[src/rtl/cim_pkg.sv]
// cim_pkg: shared FSM encoding and width helpers for the bit-serial CIM MAC column.
package cim_pkg;

    // Controller states of the bit-serial MAC column.
    typedef enum logic [1:0] {
        ST_IDLE  = 2'd0,
        ST_RUN   = 2'd1,
        ST_DRAIN = 2'd2
    } cim_state_t;

    // Width of a $clog2-sized index, never narrower than one bit.
    function automatic int clog2_min1(input int v);
        return (v <= 1) ? 1 : $clog2(v);
    endfunction

    // Width of one reduced bit-plane: a weight plus the growth from summing ROWS terms.
    function automatic int ps_width(input int rows, input int weight_w);
        return weight_w + $clog2(rows + 1);
    endfunction

    // Width of the accumulated column result.
    function automatic int acc_width(input int rows, input int weight_w, input int input_w);
        return weight_w + input_w + $clog2(rows);
    endfunction

endpackage

[src/rtl/cim_plane_sum.sv]
// cim_plane_sum: combinational reduction of one input bit-plane against the
// per-row weights. Each row contributes its weight when its input bit is set.
// With CIM_MAC_SIGNED_EN defined the weight MSB carries negative significance
// (two's-complement weights); otherwise weights are unsigned.
module cim_plane_sum
    import cim_pkg::*;
#(
    parameter int ROWS     = 16,
    parameter int WEIGHT_W = 4,
    localparam int PS_W    = ps_width(ROWS, WEIGHT_W)
) (
    input  logic [ROWS*WEIGHT_W-1:0] w,
    input  logic [ROWS-1:0]          rwlb,
    output logic [PS_W-1:0]          ps
);

    // Sum of (weight bit AND row input bit) << k over all rows and weight bits.
    always_comb begin
        ps = '0;
        for (int r = 0; r < ROWS; r++) begin
            for (int k = 0; k < WEIGHT_W; k++) begin
                if (w[r*WEIGHT_W + k] & rwlb[r]) begin
`ifdef CIM_MAC_SIGNED_EN
                    // MSB of a two's-complement weight is worth -2^k.
                    if (k == WEIGHT_W - 1) begin
                        ps = ps - (PS_W'(1) << k);
                    end else begin
                        ps = ps + (PS_W'(1) << k);
                    end
`else
                    ps = ps + (PS_W'(1) << k);
`endif
                end
            end
        end
    end

endmodule

[src/rtl/cim_bitserial_mac.sv]
// cim_bitserial_mac: bit-serial multiply-accumulate column. Weights are latched
// on start; input bit-planes arrive LSB first, each is reduced across rows by
// cim_plane_sum, registered, then shift-accumulated one cycle later.
// Optional feature macro: CIM_MAC_SIGNED_EN (two's-complement weights/inputs;
// the final plane is subtracted). Undefined: all operands unsigned.
//
// Handshake: start is taken on an edge where ready=1 (IDLE) and is ignored
// otherwise; wb is sampled on that same edge. In RUN, every edge with
// plane_valid=1 consumes one bit-plane from rwlb (there is no back-pressure,
// the block always accepts while in RUN); plane_valid is ignored in IDLE and
// DRAIN. done pulses for one cycle with result valid, and result holds until
// the next done.
module cim_bitserial_mac
    import cim_pkg::*;
#(
    parameter int ROWS     = 16,
    parameter int WEIGHT_W = 4,
    parameter int INPUT_W  = 4,
    localparam int ACC_W   = acc_width(ROWS, WEIGHT_W, INPUT_W)
) (
    input  logic                     clk,
    input  logic                     rst,
    input  logic                     start,
    input  logic [ROWS*WEIGHT_W-1:0] wb,
    input  logic                     plane_valid,
    input  logic [ROWS-1:0]          rwlb,
    output logic                     ready,
    output logic                     busy,
    output logic                     done,
    output logic [ACC_W-1:0]         result,
    output cim_state_t               state_dbg
);

    localparam int PS_W  = ps_width(ROWS, WEIGHT_W);
    localparam int IDX_W = clog2_min1(INPUT_W);
    localparam logic [IDX_W-1:0] LAST_IDX = IDX_W'(INPUT_W - 1);

    cim_state_t state_q, state_d;

    logic [ROWS*WEIGHT_W-1:0] w_q;
    logic [IDX_W-1:0]         idx_q;
    logic [PS_W-1:0]          ps_comb;
    logic [PS_W-1:0]          ps_q;
    logic [IDX_W-1:0]         sh_q;
    logic                     ps_v;
    logic [ACC_W-1:0]         acc_q;
    logic [ACC_W-1:0]         acc_sum;
    logic [ACC_W-1:0]         ps_ext;
    logic [ACC_W-1:0]         ps_shift;
    logic [ACC_W-1:0]         result_q;
    logic                     done_q;
    logic                     accept_start;
    logic                     accept_plane;

    assign accept_start = (state_q == ST_IDLE) && start;
    assign accept_plane = (state_q == ST_RUN) && plane_valid;

    cim_plane_sum #(
        .ROWS     (ROWS),
        .WEIGHT_W (WEIGHT_W)
    ) u_plane_sum (
        .w    (w_q),
        .rwlb (rwlb),
        .ps   (ps_comb)
    );

    // FSM state register.
    always_ff @(posedge clk or posedge rst) begin
        if (rst) begin
            state_q <= ST_IDLE;
        end else begin
            state_q <= state_d;
        end
    end

    // Next state: IDLE -> RUN on start, RUN -> DRAIN after the last plane, DRAIN -> IDLE.
    always_comb begin
        state_d = state_q;
        case (state_q)
            ST_IDLE:  if (start) state_d = ST_RUN;
            ST_RUN:   if (plane_valid && (idx_q == LAST_IDX)) state_d = ST_DRAIN;
            ST_DRAIN: state_d = ST_IDLE;
            default:  state_d = ST_IDLE;
        endcase
    end

    // Weight latch and plane index.
    always_ff @(posedge clk or posedge rst) begin
        if (rst) begin
            w_q   <= '0;
            idx_q <= '0;
        end else if (accept_start) begin
            w_q   <= wb;
            idx_q <= '0;
        end else if (accept_plane) begin
            idx_q <= (idx_q == LAST_IDX) ? '0 : idx_q + IDX_W'(1);
        end
    end

    // Plane stage: register the reduced plane together with its bit position.
    always_ff @(posedge clk or posedge rst) begin
        if (rst) begin
            ps_q <= '0;
            sh_q <= '0;
            ps_v <= 1'b0;
        end else begin
            ps_v <= accept_plane;
            if (accept_plane) begin
                ps_q <= ps_comb;
                sh_q <= idx_q;
            end
        end
    end

    // Extend the registered plane to the result width, weight it by 2^sh_q and fold into acc.
    always_comb begin
`ifdef CIM_MAC_SIGNED_EN
        ps_ext   = ACC_W'($signed(ps_q));
        ps_shift = ps_ext << sh_q;
        // The input MSB plane has weight -2^(INPUT_W-1).
        if (sh_q == LAST_IDX) begin
            acc_sum = acc_q - ps_shift;
        end else begin
            acc_sum = acc_q + ps_shift;
        end
`else
        ps_ext   = ACC_W'(ps_q);
        ps_shift = ps_ext << sh_q;
        acc_sum  = acc_q + ps_shift;
`endif
    end

    // Accumulator: cleared on start, updated whenever a registered plane is pending.
    always_ff @(posedge clk or posedge rst) begin
        if (rst) begin
            acc_q <= '0;
        end else if (accept_start) begin
            acc_q <= '0;
        end else if (ps_v) begin
            acc_q <= acc_sum;
        end
    end

    // Result capture in DRAIN, which always holds the final plane; done pulses one cycle.
    always_ff @(posedge clk or posedge rst) begin
        if (rst) begin
            result_q <= '0;
            done_q   <= 1'b0;
        end else begin
            done_q <= (state_q == ST_DRAIN);
            if (state_q == ST_DRAIN) begin
                result_q <= acc_sum;
            end
        end
    end

    assign ready     = (state_q == ST_IDLE);
    assign busy      = (state_q == ST_RUN) || (state_q == ST_DRAIN);
    assign done      = done_q;
    assign result    = result_q;
    assign state_dbg = state_q;

endmodule

[config.mk]
export PLATFORM = asap7
export DESIGN_NAME = cim_bitserial_mac
export DESIGN_NICKNAME = d
export VERILOG_FILES = /design/src/rtl/cim_pkg.sv /design/src/rtl/cim_plane_sum.sv /design/src/rtl/cim_bitserial_mac.sv
export SDC_FILE = /design/constraint.sdc
export NUM_CORES = 1
export LEC_CHECK = 0
export BUFFER_PORTS_ARGS = -buffer_cell BUFx2_ASAP7_75t_R
export CORE_ASPECT_RATIO = 0.5
export CORE_MARGIN = 3
export CORE_UTILIZATION = 35
export CORNER = TC
export CTS_CLUSTER_SIZE = 28
export DETAILED_ROUTE_END_ITERATION = 16
export SETUP_SLACK_MARGIN = 10.0
export SKIP_CTS_REPAIR_TIMING = 1
export SLEW_MARGIN = 40
export SYNTH_ARGS = -nofsm -noshare
export SYNTH_HDL_FRONTEND = slang
export SYNTH_SLANG_ARGS = --single-unit
[constraint.sdc]
# times in ps, capacitances in fF
create_clock -name clk -period 2690 [get_ports clk]
set_input_delay 134.5 -clock clk [delete_from_list [all_inputs] [get_ports clk]]
set_output_delay 134.5 -clock clk [all_outputs]
set_load 0.5 [all_outputs]
== Word level (Yosys, flattened, before mapping) ==
Cells that the tools add are included.

* Equal/unequal tests: 5
* Multiplexer cells: 72
* Add/subtract/negate cells: 65
* Shifts and indexed selects: 1
* Bitwise gates (word level): 64
* Reduce and logical (&&, ||, !) cells: 8

{| class="wikitable"
|+ Operators with widths
! kind !! number
|-
| 9-bit two-way mux || 63
|-
| 9-bit by 3-bit adder with 9-bit output (second input constant) || 16
|-
| 9-bit by 4-bit adder with 9-bit output (second input constant) || 16
|-
| 9-bit by 1-bit adder with 9-bit output (second input constant) || 15
|-
| 9-bit by 2-bit adder with 9-bit output (second input constant) || 15
|-
| 1-bit bitwise AND || 64
|-
| 12-bit two-way mux || 2
|-
| 12-bit adder || 1
|-
| 9-bit by 2-bit left shift with 12-bit output || 1
|-
| 2-bit two-way mux || 5
|-
| 2-bit equality test (second input constant) || 2
|-
| 2-bit one-hot mux with 2 select lines || 1
|-
| 2-bit nonzero test || 2
|-
| 1-bit by 2-bit adder with 3-bit output (second input constant) || 1
|-
| 1-bit logical AND || 3
|-
| 2-bit by 1-bit adder with 2-bit output (second input constant) || 1
|-
| 2-bit by 1-bit equality test with 1-bit output (second input constant) || 1
|-
| 2-bit logical NOT || 1
|-
| 2-bit by 1-bit inequality test with 1-bit output (second input constant) || 1
|-
| 2-bit inequality test (second input constant) || 1
|-
| 2-bit AND reduction || 1
|-
| 1-bit logical OR || 1
|-
| 1-bit two-way mux || 1
|}

* Output and inout port bits: 17
* Logic and storage cells: 224
* Flip-flop bits (word level): 105

== Logic depth before layout (Yosys ltp) ==
Gate-level depths: netlist of the first run.

* Depth after elaboration: 128
* Depth in mapped cells: 68

== By module ==
Synthesis of the first run repeated with hierarchy kept, for this count alone.

* Cell total of the unflattened synthesis: 1336
* Area total of the unflattened synthesis: 169.361 µm²

{| class="wikitable"
|+ By module, submodules not included
! module !! times used !! cells an instance !! area each (µm²) !! sequential area each (µm²)
|-
| cim_plane_sum || 1 || 764 || 88.049 || 0.000
|-
| cim_bitserial_mac || 1 || 572 || 81.313 || 39.803
|}

== Worst setup path after synthesis of the first run ==
Ideal clock, no wire load.

* Kind: input to register
* From: in rwlb[0]
* To: reg ps_q[7]
* Arrival time: 2590.8 ps
* Slack: 91.4 ps
* Cell stages on the path: 64
* Buffers on the path: 2
* Required time: 2682.2 ps
* Path through: BUFx6f -> INVx3 -> OR4x1 -> XOR2x2 -> NAND2x1 -> XNOR2x2 -> XNOR2x2 -> FAx1 -> XNOR2x2 -> XNOR2x2 -> XOR2x2 -> XNOR2x2 -> XNOR2x2 -> NOR3x1 -> NOR2x1 -> FAx1 -> XNOR2x2 -> XNOR2x2 -> (+28 left out) -> NAND2x1 -> OR3x1 -> NOR2x1 -> NAND2x1 -> FAx1 -> INVx1 -> OR4x1 -> FAx1 -> XNOR2x2 -> XNOR2x2 -> FAx1 -> INVx1 -> OR4x1 -> OR5x1 -> AOI221x1 -> OA211x2 -> OA211x2 -> AOI22x1

* Cells in the longest elaborated chain, start to end: 128
* Elaborated cells on any way between the ends: 131
* Classes of those cells: add/sub (63); mux (64); bitwise (4)

{| class="wikitable"
|+ RTL lines
! element !! line !! RTL
|-
| start, declared || cim_bitserial_mac.sv:26 || <nowiki>input logic [ROWS-1:0] rwlb,</nowiki>
|-
| 1-bit bitwise AND || cim_plane_sum.sv:22 || <nowiki>if (w[r*WEIGHT_W + k] & rwlb[r]) begin</nowiki>
|-
| 1-bit two-way mux || cim_plane_sum.sv:22 ||
|-
| 1-bit by 2-bit adder with 3-bit output || cim_plane_sum.sv:31 || <nowiki>ps = ps + (PS_W'(1) << k);</nowiki>
|-
| 9-bit two-way mux || cim_plane_sum.sv:22 ||
|-
| 9-bit by 3-bit adder with 9-bit output || cim_plane_sum.sv:31 ||
|-
| 9-bit two-way mux || cim_plane_sum.sv:22 ||
|-
| 9-bit by 4-bit adder with 9-bit output || cim_plane_sum.sv:31 ||
|-
| 9-bit two-way mux (*) || cim_plane_sum.sv:22 ||
|-
| (+112 left out) || -- ||
|-
| 9-bit by 1-bit adder with 9-bit output || cim_plane_sum.sv:31 ||
|-
| 9-bit two-way mux (*) || cim_plane_sum.sv:22 ||
|-
| 9-bit by 2-bit adder with 9-bit output || cim_plane_sum.sv:31 ||
|-
| 9-bit two-way mux (*) || cim_plane_sum.sv:22 ||
|-
| 9-bit by 3-bit adder with 9-bit output || cim_plane_sum.sv:31 ||
|-
| 9-bit two-way mux (*) || cim_plane_sum.sv:22 ||
|-
| 9-bit by 4-bit adder with 9-bit output || cim_plane_sum.sv:31 ||
|-
| 9-bit two-way mux (*) || cim_plane_sum.sv:22 ||
|-
| end signal, assigned || cim_bitserial_mac.sv:109 || <nowiki>ps_q <= ps_comb;</nowiki>
|-
| end, declared || cim_bitserial_mac.sv:43 || <nowiki>logic [PS_W-1:0] ps_q;</nowiki>
|}

Every way passes the cells marked *; elsewhere a longest branch is shown, timed or not.
A chain may end at the register's enable or synchronous reset.

== Worst setup path in the final report of the first run ==
* From: reg w_q[1]
* To: reg ps_q[7]

* Cells in the longest elaborated chain, start to end: 126

{| class="wikitable"
|+ RTL lines
! element !! line !! RTL
|-
| start, declared || cim_bitserial_mac.sv:40 || <nowiki>logic [ROWS*WEIGHT_W-1:0] w_q;</nowiki>
|-
| start signal, assigned || cim_bitserial_mac.sv:93 || <nowiki>w_q <= wb;</nowiki>
|-
| 1-bit bitwise AND (*) || cim_plane_sum.sv:22 ||
|-
| 9-bit two-way mux (*) || cim_plane_sum.sv:22 ||
|-
| 9-bit by 3-bit adder with 9-bit output || cim_plane_sum.sv:31 ||
|-
| 9-bit two-way mux (*) || cim_plane_sum.sv:22 ||
|-
| 9-bit by 4-bit adder with 9-bit output || cim_plane_sum.sv:31 ||
|-
| 9-bit two-way mux (*) || cim_plane_sum.sv:22 ||
|-
| 9-bit by 1-bit adder with 9-bit output || cim_plane_sum.sv:31 ||
|-
| 9-bit two-way mux (*) || cim_plane_sum.sv:22 ||
|-
| (+110 left out) || -- ||
|-
| 9-bit by 1-bit adder with 9-bit output || cim_plane_sum.sv:31 ||
|-
| 9-bit two-way mux (*) || cim_plane_sum.sv:22 ||
|-
| 9-bit by 2-bit adder with 9-bit output || cim_plane_sum.sv:31 ||
|-
| 9-bit two-way mux (*) || cim_plane_sum.sv:22 ||
|-
| 9-bit by 3-bit adder with 9-bit output || cim_plane_sum.sv:31 ||
|-
| 9-bit two-way mux (*) || cim_plane_sum.sv:22 ||
|-
| 9-bit by 4-bit adder with 9-bit output || cim_plane_sum.sv:31 ||
|-
| 9-bit two-way mux (*) || cim_plane_sum.sv:22 ||
|}

Marks and branches as above.

==> results of run 1 <==
==> layer usage <==
layer	vias up	part of all wire, %	GRT usage, %
M7	-	0	0
M6	0	0.029	0
M3	430	47	10.3
M5	8	8.2	2.82
M1	4543	-	-
M4	148	6.2	1.42
M2	6489	38	11.2
==> worst register-to-register path, delay by kind of cell (launching register included) <==
| kind | cells | stage delay, ps |
|---|---|---|
| flip-flops | 1 | 84 |
| XOR/XNOR | 20 | 835 |
| adder cells (fa/ha/maj) | 13 | 797 |
| AND/OR/NAND/NOR | 16 | 512 |
| AO/OA/AOI/OAI | 8 | 209 |
| buffers and inverters | 6 | 136 |
==> cell families (layout without fill, tap and decap cells) <==
family / count (synthesis) / count (layout) / synth area share [%]
compound gates: 323 / 323 / 21.8
xor+xnor: 167 / 167 / 16.4
fa+ha+maj: 62 / 62 / 6.74
buf+inv: 212 / 297 / 6.76
flops: 104 / 104 / 24.0
other cells: 1 / 104 / 0.0267
simple gates: 417 / 417 / 24.2
==> placed cells by master, fill, tap and decap left out, types with 5 or more instances in the layout <==
cell           n
OR4x1         43
INVx1        154
AO211x2       12
BUFx2        103
AND3x1        33
AND5x1         5
OR2x2         34
AND4x1        16
MAJx2         22
DFFASRHQNx1  104
FAx1          40
XOR2x2        40
AO32x1         8
NAND2x1      101
OAI21x1       12
OR3x1         61
OR5x1          6
OA211x2       41
NOR3x1         6
BUFx16f        5
AOI21x1        8
AND2x2        59
BUFx8          9
AOI211x1       7
NAND3x1        9
NOR2x1        36
OA21x2       106
AO21x1       108
BUFx3          9
XNOR2x2      120
TIEHIx1      104
==> area by class of cell <==
class / instances / area [um2]
multi-input cells: 969 / 113
flip-flops and latches: 104 / 39.4
clock buffers: 10 / 1.78
inverters: 159 / 7.10
fillers: 2332 / 272
tie cells: 104 / 4.55
well taps: 138 / 4.02
clock inverters: 6 / 1.30
repair buffers: 122 / 10.7
==> through the flow <==
step / worst slack [ps] / hold WS [ps] / utilization (%) / area, um2
floorplan: 91.4 / 61.1 / - / 168
global placement: 51.8 / 68.2 / 38.9 / 176
detailed placement: 25.0 / 68.7 / 39.2 / 178
CTS: 73.3 / 68.2 / 39.8 / 181
global route: 10.1 / 70.2 / 40.1 / 182
finish: 108 / 67.7 / 40.1 / 182
==> path summary, 6_finish.rpt <==
| path | start | to | slack, ps | cells past startpoint |
|---|---|---|---|---|
| max | w_q[1] | ps_q[7] | 108 | 63 |
| min | ps_q[6] | ps_q[6] | 68 | 1 |
| max reg2reg | w_q[1] | ps_q[7] | 108 | 63 |
| min reg2reg | ps_q[6] | ps_q[6] | 68 | 1 |
| max in group asynchronous | rst | w_q[11] | 2450 | 6 |
| min in group asynchronous | rst | w_q[63] | 80 | 2 |
==> state kept, by name, indices dropped and copies added (netlist names) <==
| name | flops |
|---|---|
| acc_q | 12 |
| done | 1 |
| w_q | 64 |
| state_dbg | 2 |
| ps_q | 8 |
| idx_q | 2 |
| result | 12 |
| sh_q | 2 |
| ps_v | 1 |
==> reports/qor.txt, run 1 <==
Status = complete, no violations
Routed wl M3 = 1630 um
Largest net degree at the start of global routing = 66
Most frequent CP cell = XNOR2x2
Layout cell share with drive strength beyond 1 = 40.1%
Synth Flop Type = DFFASRHQNx1
Num ports = 101
Layout area overhead = 11.2%
Worst-Margin Slew = 174 ps
CP bufs+invs = 6
CTS HTree Levels = 3
Post-Layout Cell Count = 1612
DIE WIDTH = 36.6 um
Critical path's top delay family = XOR/XNOR gates
CTS buffer count = 9
Routed Antenna Nets = 0
Share of the synthesized area in the top cell type = 24.0%
Clk buf depth = 2
Top post-synthesis cells by count = INVx1, XNOR2x2, AO21x1
First-pass GRT wire length = 5430 um
RSZ-0062 raised after global routing = no
Vias post-DR = 11600
Dpl cells = 1591
Drt drc = 0
Top post-synthesis cells by area = DFFASRHQNx1, XNOR2x2, OA21x2, AO21x1, NAND2x1
Synthesis Warnings = 1
Final worst-path cycle share = 96.0%
Setup TNS Final = 0 ps
All-Layer GR Usage = 5.25%
Detail Route M4 WL = 212 um
Clock Sink Count = 104
Die ar. = 780 um2
Setup crit start kind = flip-flop
Iteration-0 DRC Markers = 267
Post-Syn Area = 164 um2
CP required = 2742 ps
Router iterations before antenna repair = 4
Worst setup EP type = flip-flop
Min Tclk post-route = 2582 ps
Hold Violations, Final = 0
Yosys top cell by area = DFFASRHQNx1
Clk slew on worst S/H paths = 22 ps
Hpwl dp = 2760 um
Number of synthesized register bits = 104
GRT overflow = 0
DR vias/cell = 7.21
Relative slew slack = 45.6%
WL M2 = 1310 um
Post-synth cell types = 49
Cells after synthesis = 1286
IO Port Bufs = 100
Max Freq = 0.387 GHz
Die H = 21.3 um
Hold crit path type = reg2reg
Top-count cell post-synth = INVx1
Seq/Total Area, Yosys = 24.0%
Syn avg cell area = 0.127 um2
Final Max Tran Viols = 0
FP Rows = 55
WS Path Type = reg2reg
Routability cong. = 0.547
Ys async rst share = 100%
Clock Root Buffer = BUFx8
CTS tree = done
CP arrival = 2634 ps
Effective utilization at floorplan = 36.1%
Setup Viol. Count Final = 0
Crit path largest cell delay = 84 ps
WL final = 3450 um
Max cap viols = 0
Layout Skew = 4.45 ps
# diodes = 0
Worst path slowest cell = DFFASRHQNx1
Core box area = 454 um2
Nets = 1593
Clock Latency Late Sink = 61 ps
Routed length per instance = 2.14 um
Number of global-route vias before repair = 10700
CP max FO = 10
Power of run 1 is not shown: default switching activity piles up to over one toggle a cycle in this logic, so the estimate is an artifact.
==> inputs of run 2 (changes only) <==
- CELL_PAD_IN_SITES_DETAIL_PLACEMENT: default -> 0
- CELL_PAD_IN_SITES_GLOBAL_PLACEMENT: default -> 1
- PLACE_DENSITY_LB_ADDON: default -> 0.1
==> run 2 against run 1 <==
Effect of this change: maximum frequency increased by 0.58%; count of clock-buffer cells in the layout decreased by 1; non-clock buffer count increased by 1; sequential share of layout area about the same; clock skew increased by 2.0 ps; cell count about the same; critical path depth increased by 2; core utilization decreased by 0.074 points; via count increased by 1.5%; die area unchanged; routed wire length increased by 9.8%; first-iteration DRC count decreased by 8.6%.
==> reports/qor.txt, run 2 (synthesized netlist as in run 1, its figures left out) <==
Multi-input combinational cell area = 113 um2 (unchanged)
IO Port Bufs = 100 (unchanged)
Worst-Margin Slew = 174 ps (about the same)
Finished Core Util = 40.1% (about the same)
# diodes = 0 (unchanged)
Die ar. = 780 um2 (unchanged)
Routability cong. = 0.559 (was 0.547)
Max Freq = 0.390 GHz (was 0.387 GHz)
Num ports = 101 (unchanged)
Worst path slowest cell = FAx1 (was DFFASRHQNx1)
Routed length per instance = 2.35 um (was 2.14 um)
Die H = 21.3 um (unchanged)
Reg area = 39.4 um2 (unchanged)
Critical path's top delay family = XOR/XNOR gates (unchanged)
WL M2 = 1540 um (was 1310 um)
Detail Route M4 WL = 206 um (was 212 um)
DIE WIDTH = 36.6 um (unchanged)
Clk buf depth = 2 (unchanged)
WS Path Type = reg2reg (unchanged)
Worst slack, placed = 43.9 ps (was 25.0 ps)
Hold Violations, Final = 0 (unchanged)
Setup Viol. Count Final = 0 (unchanged)
Core box area = 454 um2 (unchanged)
GRT overflow = 0 (unchanged)
Min Tclk post-route = 2567 ps (was 2582 ps)
Iteration-0 DRC Markers = 244 (was 267)
Most frequent CP cell = XNOR2x2 (unchanged)
Setup TNS Final = 0 ps (unchanged)
CP arrival = 2621 ps (was 2634 ps)
Drt drc = 0 (unchanged)
Crit path largest cell delay = 86 ps (was 84 ps)
Effective utilization at floorplan = 36.1% (unchanged)
CP max FO = 10 (unchanged)
FILL cells = 2335 (was 2332)
Most frequent cells in the layout = INVx1, XNOR2x2, AO21x1 (unchanged)
Post-Layout Cell Count = 1613 (was 1612)
Hpwl dp = 3030 um (was 2760 um)
CTS HTree Levels = 3 (unchanged)
WL final = 3780 um (was 3450 um)
DR vias/cell = 7.31 (was 7.21)
Routed Antenna Nets = 0 (unchanged)
Relative slew slack = 45.6% (about the same)
Setup crit start kind = flip-flop (unchanged)
Worst setup EP type = flip-flop (unchanged)
CP bufs+invs = 9 (was 6)
RSZ-0062 raised after global routing = no (unchanged)
Final Max Tran Viols = 0 (unchanged)
Clock Root Buffer = BUFx8 (unchanged)
Nets = 1594 (was 1593)
CTS tree = done (unchanged)
Layout area overhead = 10.9% (was 11.2%)
Dpl cells = 1591 (unchanged)
Worst Slack Setup Final = 123 ps (was 108 ps)
Router iterations before antenna repair = 4 (unchanged)
FP Rows = 55 (unchanged)
Clock Sink Count = 104 (unchanged)
Largest net degree at the start of global routing = 70 (was 66)
Layout Skew = 6.50 ps (was 4.45 ps)
Most common cell after layout, fill and taps aside = INVx1 (unchanged)
Max cap viols = 0 (unchanged)
Status = complete, no violations (unchanged)
Largest Register = w_q (unchanged)
Number of global-route vias before repair = 10800 (was 10700)
Layout cell share with drive strength beyond 1 = 40.1% (about the same)
Hold crit path type = reg2reg (unchanged)
First-pass GRT wire length = 5760 um (was 5430 um)
Clk slew on worst S/H paths = 24 ps (was 22 ps)
Max reg flops = 64 (unchanged)
Final worst-path cycle share = 95.4% (was 96.0%)
CP required = 2743 ps (was 2742 ps)
Routed wl M3 = 1830 um (was 1630 um)
Clock Latency Late Sink = 64 ps (was 61 ps)
Vias post-DR = 11800 (was 11600)
All-Layer GR Usage = 5.70% (was 5.25%)
CTS buffer count = 9 (unchanged)
[run 2: metal layers]
layer	GRT usage, %	up-vias
M4	1.43	120
M6	0	0
M5	2.18	2
M1	-	4547
M2	12.8	6661
M3	11.3	468
M7	0	-
[run 2: area by class of cell]
type                    count  area share (%)
flip-flops and latches    104            21.7
multi-input cells         969            62.3
repair buffers            123            5.68
inverters                 159            3.90
tie cells                 104            2.50
clock inverters             7           0.818
well taps                 138            2.21
clock buffers               9           0.866
[run 2: worst paths after layout]
check                           cells after the start    endpoint  slack (ps)    start
worst max-delay path                               65     ps_q[7]         123   w_q[1]
worst min-delay path                                1     ps_q[6]          69  ps_q[6]
worst max register to register                     65     ps_q[7]         123   w_q[1]
worst min register to register                      1     ps_q[6]          69  ps_q[6]
max in group asynchronous                           4     w_q[25]        2449      rst
min in group asynchronous                           2  result[11]          90      rst
[run 2: through the flow]
step / hold WS [ps] / cell area, um2
3_5_place_dp: 69.3 / 178
2_1_floorplan: 61.1 / 168
6_report: 68.7 / 182
5_1_grt: 71.6 / 182
3_3_place_gp: 68.9 / 177
4_1_cts: 68.6 / 181
Power of run 2 is left out for the same reason.
==> inputs of run 3 (changes only) <==
- BUFFER_PORTS_ARGS: -buffer_cell BUFx2_ASAP7_75t_R -> default
- DONT_BUFFER_PORTS: default -> 1
- TNS_END_PERCENT: default -> 5
==> run 3 against run 2 <==
Effect of this change: global-route usage fell by 0.091 points; sequential share of layout area rose by 0.93 points; count of clock-buffer cells in the layout did not move; sequential cell count did not move; first-iteration DRC count fell by 4.9%; clock skew fell by 0.31 ps; critical endpoint unchanged; worst setup slack got worse by 20 ps.
==> reports/qor.txt, run 3 (synthesized netlist as in run 1, its figures left out) <==
Router iterations before antenna repair = 4 (unchanged)
Drt drc = 0 (unchanged)
Vias post-DR = 11300 (was 11800)
Worst setup EP type = flip-flop (unchanged)
Worst path slowest cell = DFFASRHQNx1 (was FAx1)
IO Port Bufs = 0 (was 100)
Worst r2r path cells = 65 (unchanged)
Routed Antenna Nets = 0 (unchanged)
CTS HTree Levels = 3 (unchanged)
Most frequent cells in the layout = INVx1, XNOR2x2, AO21x1 (unchanged)
Routability cong. = 0.548 (was 0.559)
Setup TNS Final = 0 ps (unchanged)
Most frequent CP cell = XNOR2x2 (unchanged)
Setup crit start kind = flip-flop (unchanged)
Layout cell share with drive strength beyond 1 = 35.5% (was 40.1%)
GRT overflow = 0 (unchanged)
Num ports = 101 (unchanged)
Relative slew slack = 46.2% (was 45.6%)
Routed length per instance = 2.46 um (was 2.35 um)
CP required = 2743 ps (about the same)
CTS tree = done (unchanged)
Worst-Margin Slew = 172 ps (was 174 ps)
Detail Route M4 WL = 218 um (was 206 um)
Layout Skew = 6.19 ps (was 6.50 ps)
FP Rows = 55 (unchanged)
Number of global-route vias before repair = 10400 (was 10800)
RSZ-0062 raised after global routing = no (unchanged)
WL M2 = 1500 um (was 1540 um)
Most common cell after layout, fill and taps aside = INVx1 (unchanged)
First-pass GRT wire length = 5660 um (was 5760 um)
Core box area = 454 um2 (unchanged)
DR vias/cell = 7.50 (was 7.31)
Final worst-path cycle share = 96.2% (was 95.4%)
Largest Register = w_q (unchanged)
Worst slack, placed = 36.6 ps (was 43.9 ps)
Nets = 1489 (was 1594)
Max cap viols = 0 (unchanged)
Clock Root Buffer = BUFx8 (unchanged)
Min Tclk post-route = 2587 ps (was 2567 ps)
Hold crit path type = in2async (was reg2reg)
Effective utilization at floorplan = 36.1% (unchanged)
WS Path Type = reg2reg (unchanged)
Max Freq = 0.386 GHz (was 0.390 GHz)
Hold Violations, Final = 0 (unchanged)
DIE WIDTH = 36.6 um (unchanged)
Routed wl M3 = 1740 um (was 1830 um)
Iteration-0 DRC Markers = 232 (was 244)
Worst Slack Setup Final = 103 ps (was 123 ps)
All-Layer GR Usage = 5.61% (was 5.70%)
CTS buffer count = 9 (unchanged)
Crit path largest cell delay = 85 ps (was 86 ps)
Final Max Tran Viols = 0 (unchanged)
CP arrival = 2640 ps (was 2621 ps)
Clk slew on worst S/H paths = 24 ps (about the same)
Hpwl dp = 2960 um (was 3030 um)
Setup Viol. Count Final = 0 (unchanged)
Clk buf depth = 2 (unchanged)
Largest net degree at the start of global routing = 59 (was 70)
WL final = 3720 um (was 3780 um)
Clock Latency Late Sink = 64 ps (about the same)
Hold Worst Slack = 48.7 ps (was 68.7 ps)
Max reg flops = 64 (unchanged)
Die H = 21.3 um (unchanged)
# diodes = 0 (unchanged)
CP max FO = 10 (unchanged)
Clock Sink Count = 104 (unchanged)
Layout area overhead = 6.39% (was 10.9%)
Die ar. = 780 um2 (unchanged)
Status = complete, no violations (unchanged)
==> run 3: cell types whose count changed in the layout (fill, tap and decap cells not counted), sizes merged <==
| cell | change |
|---|---|
| BUF | -105 |
| INV | -1 |
| CKINVDC | +1 |
==> run 3: layer usage <==
metal / vias up / GRT usage (%) / share of wire (%)
M1: 4335 / - / -
M6: 0 / 0 / 0
M5: 0 / 2.48 / 6.9
M7: - / 0 / 0
M2: 6451 / 12.3 / 40
M3: 398 / 10.9 / 47
M4: 120 / 1.71 / 5.9
==> run 3: area by class of cell <==
class,count,area [um2]
Tap cell,138,4.02
Fill cell,2328,279
Clock inverter,7,1.81
Multi-Input combinational cell,969,113
Tie cell,104,4.55
Timing Repair Buffer,18,2.54
Inverter,159,7.10
Clock buffer,9,1.57
Sequential cell,104,39.4
==> run 3: final timing paths <==
| check | start | end | slack, ps |
|---|---|---|---|
| min in group clk | idx_q[1] | state_dbg[1] | 67 |
| worst min-delay path | rst | result[5] | 49 |
| worst min register to register | idx_q[1] | state_dbg[1] | 67 |
| worst max-delay path | w_q[1] | ps_q[7] | 103 |
| max in group asynchronous | rst | w_q[43] | 2480 |
| worst max register to register | w_q[1] | ps_q[7] | 103 |
==> run 3: stage by stage <==
stage	area [um2]	instances	util [%]
after global placement	169	1483	37.3
after detailed placement	170	1487	37.4
final	174	1508	38.4
after floorplan	168	1389	-
after CTS	173	1503	38.1
after global routing	174	1508	38.4
==> run 3: critical path: cells and delay by family, from the launching register on <==
family / cells / cell delay, ps
flops: 1 / 85
fa+ha+maj: 13 / 752
compound gates: 8 / 209
buf+inv: 8 / 180
xor+xnor: 20 / 823
simple gates: 16 / 517
Power of run 3 is left out for the same reason.
